File: src/rtl/dmem_bridge_pkg.sv
// Shared definitions for the data-memory bus bridge: enable encodings,
// FSM state type, default parameters and a byte-lane helper.
package dmem_bridge_pkg;

  localparam logic CHIP_ENABLE   = 1'b1;
  localparam logic WRITE_ENABLE  = 1'b1;

  localparam int          DEFAULT_TIMEOUT   = 16;
  localparam logic [31:0] DEFAULT_ERR_RDATA = 32'h0000_0000;

  typedef enum logic [1:0] {
    ST_IDLE = 2'd0,
    ST_REQ  = 2'd1,
    ST_DONE = 2'd2
  } bridge_state_e;

  // Unselected byte lanes are driven as zero so the bus never sees stale bytes.
  function automatic logic [31:0] mask_lanes(input logic [31:0] data, input logic [3:0] sel);
    logic [31:0] masked;
    masked = '0;
    for (int lane = 0; lane < 4; lane++) begin
      if (sel[lane]) masked[8*lane +: 8] = data[8*lane +: 8];
    end
    return masked;
  endfunction

endpackage

File: src/rtl/dmem_bridge_if.sv
// External data-bus bundle: the bridge drives it as master, memory answers as slave.
interface dmem_bridge_if;

  logic        bus_req;
  logic        bus_we;
  logic [31:0] bus_addr;
  logic [3:0]  bus_sel;
  logic [31:0] bus_wdata;
  logic        bus_ack;
  logic [31:0] bus_rdata;
  logic        bus_err;

  modport master (
    output bus_req, bus_we, bus_addr, bus_sel, bus_wdata, bus_err,
    input  bus_ack, bus_rdata
  );

  modport slave (
    input  bus_req, bus_we, bus_addr, bus_sel, bus_wdata, bus_err,
    output bus_ack, bus_rdata
  );

endinterface

File: src/rtl/dmem_timeout_ctr.sv
// Loadable down-counter for the bus watchdog; tc is high when the count is zero.
module dmem_timeout_ctr #(
  parameter int WIDTH = 4
) (
  input  logic             clk,
  input  logic             rst_n,
  input  logic             load,
  input  logic [WIDTH-1:0] load_value,
  input  logic             enable,
  output logic             tc
);

  logic [WIDTH-1:0] count_q;

  // Load wins over decrement; the count saturates at zero.
  always_ff @(posedge clk or negedge rst_n) begin
    if (!rst_n) begin
      count_q <= '0;
    end else if (load) begin
      count_q <= load_value;
    end else if (enable && (count_q != '0)) begin
      count_q <= count_q - WIDTH'(1);
    end
  end

  assign tc = (count_q == '0);

endmodule

File: src/rtl/dmem_bridge.sv
// MEM-stage to data-bus bridge: registers the request, stalls the pipeline
// until ack or watchdog timeout, then hands the read word back for one cycle.
module dmem_bridge
  import dmem_bridge_pkg::*;
#(
  parameter int          TIMEOUT   = DEFAULT_TIMEOUT,
  parameter logic [31:0] ERR_RDATA = DEFAULT_ERR_RDATA
) (
  input  logic          clk,
  input  logic          rst_n,
  input  logic          mem_ce_i,
  input  logic          mem_we_i,
  input  logic [31:0]   mem_addr_i,
  input  logic [3:0]    mem_sel_i,
  input  logic [31:0]   mem_data_i,
  input  logic          stall_i,
  input  logic          flush_i,
  output logic [31:0]   mem_data_o,
  output logic          stallreq_o,
  dmem_bridge_if.master bus
);

  localparam int CTR_WIDTH = $clog2(TIMEOUT);

  bridge_state_e state_q, state_d;

  logic        accept;
  logic        acked;
  logic        timed_out;
  logic        ctr_tc;
  logic        ctr_load;
  logic        addr_offset_unused;

  logic        bus_we_q;
  logic [31:0] bus_addr_q;
  logic [3:0]  bus_sel_q;
  logic [31:0] bus_wdata_q;
  logic        bus_err_q;
  logic [31:0] rdata_q;

  assign accept    = (state_q == ST_IDLE) && (mem_ce_i == CHIP_ENABLE) && !flush_i;
  assign acked     = (state_q == ST_REQ) && bus.bus_ack;
  assign timed_out = (state_q == ST_REQ) && !bus.bus_ack && ctr_tc;
  assign ctr_load  = accept || acked;

  assign addr_offset_unused = ^mem_addr_i[1:0];

  // Counter is loaded with TIMEOUT-1 so it hits zero on the TIMEOUT-th REQ cycle.
  dmem_timeout_ctr #(
    .WIDTH (CTR_WIDTH)
  ) u_timeout_ctr (
    .clk        (clk),
    .rst_n      (rst_n),
    .load       (ctr_load),
    .load_value (accept ? CTR_WIDTH'(TIMEOUT - 1) : '0),
    .enable     (state_q == ST_REQ),
    .tc         (ctr_tc)
  );

  always_ff @(posedge clk or negedge rst_n) begin
    if (!rst_n) state_q <= ST_IDLE;
    else        state_q <= state_d;
  end

  // Flush only matters in IDLE and DONE; an issued bus cycle always runs to completion.
  always_comb begin
    state_d = state_q;
    unique case (state_q)
      ST_IDLE: if (accept)              state_d = ST_REQ;
      ST_REQ:  if (acked || timed_out)  state_d = ST_DONE;
      ST_DONE: if (flush_i || !stall_i) state_d = ST_IDLE;
      default:                          state_d = ST_IDLE;
    endcase
  end

  always_ff @(posedge clk or negedge rst_n) begin
    if (!rst_n) begin
      bus_we_q    <= 1'b0;
      bus_addr_q  <= '0;
      bus_sel_q   <= '0;
      bus_wdata_q <= '0;
    end else if (accept) begin
      bus_we_q    <= mem_we_i;
      bus_addr_q  <= {mem_addr_i[31:2], 2'b00};
      bus_sel_q   <= mem_sel_i;
      bus_wdata_q <= mask_lanes(mem_data_i, mem_sel_i);
    end
  end

  // Stores return zero to the pipeline; a timeout substitutes ERR_RDATA.
  always_ff @(posedge clk or negedge rst_n) begin
    if (!rst_n) begin
      rdata_q   <= '0;
      bus_err_q <= 1'b0;
    end else begin
      bus_err_q <= timed_out;
      if (acked)          rdata_q <= (bus_we_q == WRITE_ENABLE) ? '0 : bus.bus_rdata;
      else if (timed_out) rdata_q <= ERR_RDATA;
    end
  end

  assign stallreq_o    = accept || (state_q == ST_REQ);
  assign mem_data_o    = rdata_q;

  assign bus.bus_req   = (state_q == ST_REQ);
  assign bus.bus_we    = bus_we_q;
  assign bus.bus_addr  = bus_addr_q;
  assign bus.bus_sel   = bus_sel_q;
  assign bus.bus_wdata = bus_wdata_q;
  assign bus.bus_err   = bus_err_q;

endmodule

File: src/flat_wrapper.sv
// flat-port wrapper written by rule: the top's interface ports become plain ports
module dmem_bridge_flat import dmem_bridge_pkg::*;
#(
  parameter int          TIMEOUT   = DEFAULT_TIMEOUT,
  parameter logic [31:0] ERR_RDATA = DEFAULT_ERR_RDATA
)
  (clk, rst_n, mem_ce_i, mem_we_i, mem_addr_i, mem_sel_i, mem_data_i, stall_i, flush_i, mem_data_o, stallreq_o, bus_bus_req, bus_bus_we, bus_bus_addr, bus_bus_sel, bus_bus_wdata, bus_bus_err, bus_bus_ack, bus_bus_rdata);
  dmem_bridge_if bus_i ();
  input  logic clk;
  input  logic rst_n;
  input  logic mem_ce_i;
  input  logic mem_we_i;
  input  logic [31:0] mem_addr_i;
  input  logic [3:0] mem_sel_i;
  input  logic [31:0] mem_data_i;
  input  logic stall_i;
  input  logic flush_i;
  output logic [31:0] mem_data_o;
  output logic stallreq_o;
  output wire logic [$bits(bus_i.bus_req)-1:0] bus_bus_req;
  output wire logic [$bits(bus_i.bus_we)-1:0] bus_bus_we;
  output wire logic [$bits(bus_i.bus_addr)-1:0] bus_bus_addr;
  output wire logic [$bits(bus_i.bus_sel)-1:0] bus_bus_sel;
  output wire logic [$bits(bus_i.bus_wdata)-1:0] bus_bus_wdata;
  output wire logic [$bits(bus_i.bus_err)-1:0] bus_bus_err;
  input wire logic [$bits(bus_i.bus_ack)-1:0] bus_bus_ack;
  input wire logic [$bits(bus_i.bus_rdata)-1:0] bus_bus_rdata;
  assign bus_bus_req = bus_i.bus_req;
  assign bus_bus_we = bus_i.bus_we;
  assign bus_bus_addr = bus_i.bus_addr;
  assign bus_bus_sel = bus_i.bus_sel;
  assign bus_bus_wdata = bus_i.bus_wdata;
  assign bus_bus_err = bus_i.bus_err;
  assign bus_i.bus_ack = bus_bus_ack;
  assign bus_i.bus_rdata = bus_bus_rdata;
  dmem_bridge #(.TIMEOUT(TIMEOUT), .ERR_RDATA(ERR_RDATA)) u_core (.clk(clk), .rst_n(rst_n), .mem_ce_i(mem_ce_i), .mem_we_i(mem_we_i), .mem_addr_i(mem_addr_i), .mem_sel_i(mem_sel_i), .mem_data_i(mem_data_i), .stall_i(stall_i), .flush_i(flush_i), .mem_data_o(mem_data_o), .stallreq_o(stallreq_o), .bus(bus_i));
endmodule
File: config.mk
export PLATFORM = ihp-sg13g2
export DESIGN_NAME = dmem_bridge_flat
export DESIGN_NICKNAME = d
export VERILOG_FILES = /design/src/rtl/dmem_bridge_pkg.sv /design/src/rtl/dmem_bridge_if.sv /design/src/rtl/dmem_timeout_ctr.sv /design/src/rtl/dmem_bridge.sv /design/src/flat_wrapper.sv
export SDC_FILE = /design/constraint.sdc
export NUM_CORES = 1
export LEC_CHECK = 0
export ABC_AREA = 1
export ABC_CLOCK_PERIOD_IN_PS = 3130
export BUFFER_PORTS_ARGS = -buffer_cell sg13g2_buf_2
export CAP_MARGIN = 20
export CORE_AREA = 20 20 169 172
export DETAILED_ROUTE_END_ITERATION = 8
export DIE_AREA = 0 0 189 192
export PLACE_DENSITY_LB_ADDON = 0.08
export SLEW_MARGIN = 20
export SYNTH_ARGS = -nofsm -noshare
export SYNTH_HDL_FRONTEND = slang
export SYNTH_HIERARCHICAL = 1
export SYNTH_SLANG_ARGS = --single-unit
export TNS_END_PERCENT = 5
File: constraint.sdc
create_clock -name clk -period 3.13 [get_ports clk]
set_input_delay 0.626 -clock clk [delete_from_list [all_inputs] [get_ports clk]]
set_output_delay 0.626 -clock clk [all_outputs]
set_load 0.03 [all_outputs]
File: ihp-sg13g2_excerpts/config.mk
# Some lines of ihp-sg13g2/config.mk
# The design's config.mk overrides what is set with ?=.
export DONT_USE_CELLS += \
sg13g2_lgcp_1 \
sg13g2_sighold \
sg13g2_slgcp_1 \
sg13g2_dfrbp_2
export CORE_MARGIN ?= 17.5
export PLACE_DENSITY ?= 0.65
export MIN_ROUTING_LAYER    ?= Metal2
export MAX_ROUTING_LAYER    ?= Metal5
File: ihp-sg13g2_excerpts/tech.lef
# Some lines of ihp-sg13g2/lef/sg13g2_tech.lef
LAYER Metal2
  TYPE ROUTING ;
  DIRECTION VERTICAL ;
  PITCH 0.48 ;
  WIDTH 0.20 ;
END Metal2
LAYER Metal3
  TYPE ROUTING ;
  DIRECTION HORIZONTAL ;
  PITCH 0.42 ;
  WIDTH 0.20 ;
END Metal3
LAYER Metal4
  TYPE ROUTING ;
  DIRECTION VERTICAL ;
  PITCH 0.48 ;
  WIDTH 0.20 ;
END Metal4
LAYER Metal5
  TYPE ROUTING ;
  DIRECTION HORIZONTAL ;
  PITCH 0.42 ;
  WIDTH 0.20 ;
END Metal5
# Some lines of ihp-sg13g2/lef/sg13g2_stdcell.lef
SITE CoreSite
  CLASS CORE ;
  SIZE 0.48 BY 3.78 ;
END CoreSite
File: ihp-sg13g2_excerpts/setRC.tcl
# Some lines of ihp-sg13g2/setRC.tcl
# kohm/um and pF/um, for estimates until the routed wires are extracted.
set_layer_rc -layer Metal2 -resistance 2.53519E-03 -capacitance 1.69121E-04
set_layer_rc -layer Metal3 -resistance 1.54329E-03 -capacitance 1.82832E-04
set_layer_rc -layer Metal4 -resistance 6.31424E-04 -capacitance 1.66454E-04
set_layer_rc -layer Metal5 -resistance 6.84051E-04 -capacitance 8.57431E-05
set_wire_rc -signal -resistance 2.07259E-03 -capacitance 1.73072E-04
set_wire_rc -clock -resistance 2.48603E-03 -capacitance 1.44812E-04
File: ihp-sg13g2_excerpts/cells.lib
/* Excerpt of the cell library that the flow read, with its values unchanged. It holds, for a
   selection of cell families, the type with the most instances after synthesis. Some cells of the
   worst setup path after synthesis are included. Delay tables are given for some arcs of that path,
   cut to the rows and columns near its slews and loads. The other tables are samples, cut to their
   first index points. Everything else is left out. */
/* ihp-sg13g2/lib/sg13g2_stdcell_typ_1p20V_25C.lib */
library (sg13g2_stdcell_typ_1p20V_25C) {
  delay_model : table_lookup;
  capacitive_load_unit (1,pf);
  leakage_power_unit : "1pW";
  time_unit : "1ns";
  voltage_unit : "1V";
  nom_temperature : 25;
  nom_voltage : 1.2;
  operating_conditions (sg13g2_stdcell_typ_1p20V_25C) {
    process : 1;
    temperature : 25;
    voltage : 1.2;
  }
  power_lut_template (POWER_7x7ds1) {
    variable_1 : input_transition_time;
    variable_2 : total_output_net_capacitance;
  }
  lu_table_template (TIMING_DELAY_7x7ds1) {
    variable_1 : input_net_transition;
    variable_2 : total_output_net_capacitance;
  }
  power_lut_template (passive_POWER_7x1ds1) {
    variable_1 : input_transition_time;
  }
  cell (sg13g2_buf_4) {
    area : 14.5152;
    pin (X) {
      direction : "output";
      function : "A";
      timing () {
        related_pin : "A";
        timing_sense : positive_unate;
        timing_type : combinational;
        cell_rise (TIMING_DELAY_7x7ds1) {
          index_1 ("0.0186, 0.0966, 0.174");
          index_2 ("0.001, 0.0936, 0.156");
          values ( \
            "0.0708627, 0.146472, 0.190494", \
            "0.112562, 0.189354, 0.233147", \
            "0.142069, 0.221334, 0.264958" \
          );
        }
      }
    }
    pin (A) {
      direction : "input";
      capacitance : 0.00370215;
    }
  }
  cell (sg13g2_dfrbpq_1) {
    area : 48.9888;
    cell_leakage_power : 510.516;
    pin (Q) {
      direction : "output";
      function : "IQ";
    }
    pin (CLK) {
      direction : "input";
      capacitance : 0.00276968;
      internal_power () {
        rise_power (passive_POWER_7x1ds1) {
          index_1 ("0.0186, 0.0966");
          values ( \
            "0.0110468, 0.0106605" \
          );
        }
      }
    }
    pin (D) {
      direction : "input";
      capacitance : 0.00141962;
    }
    pin (RESET_B) {
      direction : "input";
      capacitance : 0.00508666;
    }
    ff (IQ,IQN) {
      clear : "RESET_B'";
      clocked_on : "CLK";
      next_state : "D";
    }
  }
  cell (sg13g2_inv_1) {
    area : 5.4432;
    cell_leakage_power : 63.0032;
    pin (Y) {
      direction : "output";
      function : "!(A)";
      timing () {
        related_pin : "A";
        timing_sense : negative_unate;
        timing_type : combinational;
        cell_rise (TIMING_DELAY_7x7ds1) {
          index_1 ("0.0186, 0.0966");
          index_2 ("0.001, 0.0234, 0.039");
          values ( \
            "0.0205647, 0.0848969, 0.128137", \
            "0.0398334, 0.127379, 0.172342" \
          );
        }
      }
    }
    pin (A) {
      direction : "input";
      capacitance : 0.00286745;
    }
  }
  cell (sg13g2_nand2_1) {
    area : 7.2576;
    cell_leakage_power : 81.2456;
    pin (Y) {
      direction : "output";
      function : "!(A*B)";
      timing () {
        related_pin : "A";
        timing_sense : negative_unate;
        timing_type : combinational;
        cell_fall (TIMING_DELAY_7x7ds1) {
          index_1 ("0.0186, 0.0966");
          index_2 ("0.0234, 0.039, 0.0648");
          values ( \
            "0.124142, 0.187883, 0.29313", \
            "0.165599, 0.230177, 0.335584" \
          );
        }
      }
      internal_power () {
        related_pin : "B";
        rise_power (POWER_7x7ds1) {
          index_1 ("0.0186, 0.0966, 0.174");
          index_2 ("0.001, 0.0234, 0.039");
          values ( \
            "0.00191815, 0.00206323, 0.00203896", \
            "0.00176814, 0.00192937, 0.00193448", \
            "0.00188254, 0.00186873, 0.00190522" \
          );
        }
      }
    }
    pin (A) {
      direction : "input";
      capacitance : 0.00288593;
    }
    pin (B) {
      direction : "input";
      capacitance : 0.00297812;
    }
  }
  cell (sg13g2_nor2_2) {
    area : 10.8864;
    pin (Y) {
      direction : "output";
      function : "!(A+B)";
      timing () {
        related_pin : "B";
        timing_sense : negative_unate;
        timing_type : combinational;
        cell_fall (TIMING_DELAY_7x7ds1) {
          index_1 ("0.0186, 0.0966");
          index_2 ("0.001, 0.0234");
          values ( \
            "0.0197571, 0.0476104", \
            "0.0386333, 0.0870498" \
          );
        }
      }
    }
    pin (A) {
      direction : "input";
      capacitance : 0.00580332;
    }
    pin (B) {
      direction : "input";
      capacitance : 0.00560432;
    }
  }
  cell (sg13g2_o21ai_1) {
    area : 9.072;
    cell_leakage_power : 126.64;
    pin (Y) {
      direction : "output";
      function : "!((A1+A2)*B1)";
    }
    pin (A1) {
      direction : "input";
      capacitance : 0.00337155;
    }
    pin (A2) {
      direction : "input";
      capacitance : 0.0033406;
    }
    pin (B1) {
      direction : "input";
      capacitance : 0.00320963;
    }
  }
}
# Cells and area after synthesis, for the excerpt's cell types
synth_cell_usage:
  columns: ["lib_cell", "n", "total_area_um2"]
  rows:
  - ["nand2_1", 171, 1241.0]
  - ["dfrbpq_1", 106, 5192.8]
  - ["o21ai_1", 72, 653.2]
  - ["inv_1", 44, 239.5]
  - ["buf_4", 9, 130.6]
  - ["nor2_2", 5, 54.4]
  - ["other types (12)", 114, 1181.2]
  - ["all cells", 521, 8692.8]

# Slew, load and delay along the worst setup path after synthesis
# Ideal clock, no wire load.
synth_path_start:
  kind: "in2out"
  port_arrival_ns: 0.6260
synth_arcs:
  columns: ["lib_cell", "arc", "edge_in_out", "in_slew_ns", "fanout", "output_load_pF", "arc_delay_ns", "t_out_ns"]
  rows:
  - ["inv_1", "A -> Y", "fall -> rise", 0.0000, 1, 0.0058, 0.0284, 0.6544]
  - ["nor2_2", "B -> Y", "rise -> fall", 0.0277, 1, 0.0055, 0.0280, 0.6825]
  - ["nand2_2", "A -> Y", "fall -> rise", 0.0178, 3, 0.0100, 0.0332, 0.7157]
  - ["buf_4", "A -> X", "rise -> rise", 0.0359, 10, 0.0311, 0.1048, 0.8205]
  - ["buf_4", "A -> X", "rise -> rise", 0.0483, 10, 0.0334, 0.1134, 0.9339]
  - ["nand2_1", "A -> Y", "rise -> fall", 0.0508, 1, 0.0300, 0.1684, 1.1022]
synth_capture:
  t_arrival_ns: 1.1022
  required_ns: 2.5040
  setup_slack_ns: 1.4018

==> qor.yml <==
ioPinCount: 211
std_cell_rows: 39
clock_latency_ns: 0.29
cts.sinks: 106
grt.overflow.total: 0
yosys.area.top_type: "dfrbpq_1"
drt-total-wl_mm: 19.6
fin_cells: 776
clockBufferDepth: 2
final-hold-violation-count: 0
combPwrFrac_pct: 30.3
htreeDepth: 4
crit_start: "mem_ce_i"
design.die.area_um2: 36300
fill_cells: 1305
pre_cts_ws_ns: 1.27
rsz0062_at_grt: "false"
slew-limit-headroom_pct: 89.5
power_switching_mw: 1.74
critPathMaxFanout: 5
antenna_found_initial: 0
n_antenna_cell: 0
dp.cells: 753
drv_fanout: 1
clk_pin_slew_ns: 0.03
ys_ff_latch: 106
syn_to_final_growth_pct: 30.6
crit_arrival_ns: 1.00
start_util_pct: 39.6
tightest_slew_ns: 0.263
grt_pass1_wl_mm: 29.7
synthCells: 521
ant_nets: 0
syn_area_per_cell_um2: 16.7
ys_top_cells_by_count: "nand2_1 (171), dfrbpq_1 (106), o21ai_1 (72)"
grt_max_degree: 17
drtPass1Iterations: 4
drc: 0
r2r-start: "u_core/u_timeout_ctr/count_q[0]"
ir_worst_vdd_mv: 5.75
seqCellArea_um2: 5190
crit_path_start_kind: "primary input"
core_region_area_um2: 21900
period_needed_ns: 1.63
finalPower_mw: 5.77
drive_gt1_share_pct: 35.2
postCtsSetupBuffers: 0
crit_type: "in -> out"
num_vias: 3987
synth_seq_area_share_pct: 59.7
portBuffers: 206
yosysUniqueCellTypes: 18
vias_per_cell: 5.14
p_int_mw: 4.02
violations: "max-fanout violations"
ctsResizeCount: 0
gp_congestion: 0.577
nets: 879
synth-main-ff-cell: "dfrbpq_1"
grt_usage_pct: 7.24
powerDensity_nw_per_um2: 508
status: "finished with violations"
drt_iter0_markers: 116
fin_skew_ns: 0.00348
multiInputGateArea_um2: 2840
worstPathRequired_ns: 2.50
swShare_pct: 30.2
synth_top_area_share_pct: 59.7
yosys_warnings: 5
finalWorstSetupSlack_ns: 1.50
synth.most_common_cell: "nand2_1"
postLayoutCoreUtil_pct: 51.8
timing.fmax_mhz: 613
synth_area_um2: 8690
cts-buffers-inserted: 17
power_frac_clock_pct: 20.1
taps: 0
fin_setup_tns_ns: 0
fin_crit_sh_pct: 52.1
power_frac_seq_pct: 49.6
ctsHoldBuffers: 0
cp-end-kind: "output pin"
worstHoldStart: "u_core/mem_data_o[8]"
setup_viol: 0
cts_tree: "done"
cts_root_buf: "buf_8"
die_w_um: 189
final-max-slew-violation-count: 0
yosys-top-cells-area: "dfrbpq_1 (60%), nand2_1 (14%), o21ai_1 (7.5%)"
leakage_nw: 728
post_drt_wl_per_cell_um: 25.3
holdCritPathClass: "reg -> reg"
grt_pass1_vias: 4384
chipHeight_um: 192
max_cap_viol_count: 0
dp_hpwl_mm: 16.2
[per-layer routing]
| layer | routed length [um] | track usage, % | share of wire [%] |
|---|---|---|---|
| Metal2 | 10700 | 18.1 | 54 |
| Metal3 | 8740 | 11.6 | 45 |
| Metal4 | 190 | 0 | 0.97 |
| Metal5 | 0 | 0 | 0 |
[state kept, by name, summed over array words and instances, names as in the netlist]
signal                        flops
u_core/bus.bus_addr              30
u_core/u_timeout_ctr/count_q      4
u_core/bus.bus_wdata             32
u_core/bus.bus_sel                4
u_core/state_q                    2
u_core/bus.bus_we                 1
u_core/bus.bus_err                1
u_core/mem_data_o                32
[kinds of logic after synthesis]
kind of cell,count (synthesis),share of synthesized area (%)
AND/OR/NAND/NOR,265,25.1
flip-flops,106,59.7
buffers and inverters,77,7.53
AO/OA/AOI/OAI,72,7.51
other,1,0.0835
[layout by cell type, fill, tap and decap left out]
master,n
and3_1,1
buf_1,57
buf_16,16
buf_2,206
buf_8,1
dfrbpq_1,106
inv_1,50
inv_2,1
nand2_1,171
nand2_2,43
nand2b_1,1
nand2b_2,1
nand3_1,7
nor2_1,3
nor2_2,5
nor2b_1,33
o21ai_1,72
tielo,2
[area by class of cell]
class                      instances  area share, %
tie                                2          0.128
timing repair buffer             263           20.1
inverter                          45           2.17
clock buffer                      17           6.60
multi-input combinational        337           25.0
sequential                       106           45.7
clock inverter                     6          0.288
[path summary, 6_finish.rpt]
kind                                            to  slack (ns)  cells past startpoint
setup reg to reg             u_core/mem_data_o[24]        1.70                      9
hold reg to reg               u_core/mem_data_o[8]        0.29                      2
setup / recovery                        stallreq_o        1.50                      6
min in group asynchronous  u_core/bus.bus_addr[13]        0.56                      1
max in group asynchronous  u_core/bus.bus_wdata[8]        1.85                      4
hold / removal                u_core/mem_data_o[8]        0.29                      2
[worst max-delay path: stages]
cell,delay (ns)
buf_2,0.05
inv_1,0.03
nor2_2,0.05
nand2_2,0.08
nand2_1,0.05
buf_2,0.12
[power by group through the flow]
stage                     combinational [mW]  sequential, mW  clock [mW]
after floorplan                        0.650            3.35           0
after global placement                  1.76            2.88           0
after detailed placement                1.79            2.88           0
after CTS                               1.79            2.87        1.18
after global routing                    1.92            2.91        1.23
final                                   1.75            2.86        1.16
[through the flow]
stage / hold slack, ns / cell area, um^2
finish: 0.287 / 11400
global route: 0.303 / 11400
CTS: 0.289 / 11400
detailed placement: 0.280 / 10600
global placement: 0.278 / 10600
floorplan: 0.274 / 8700
(Power assumes the default switching activity.)
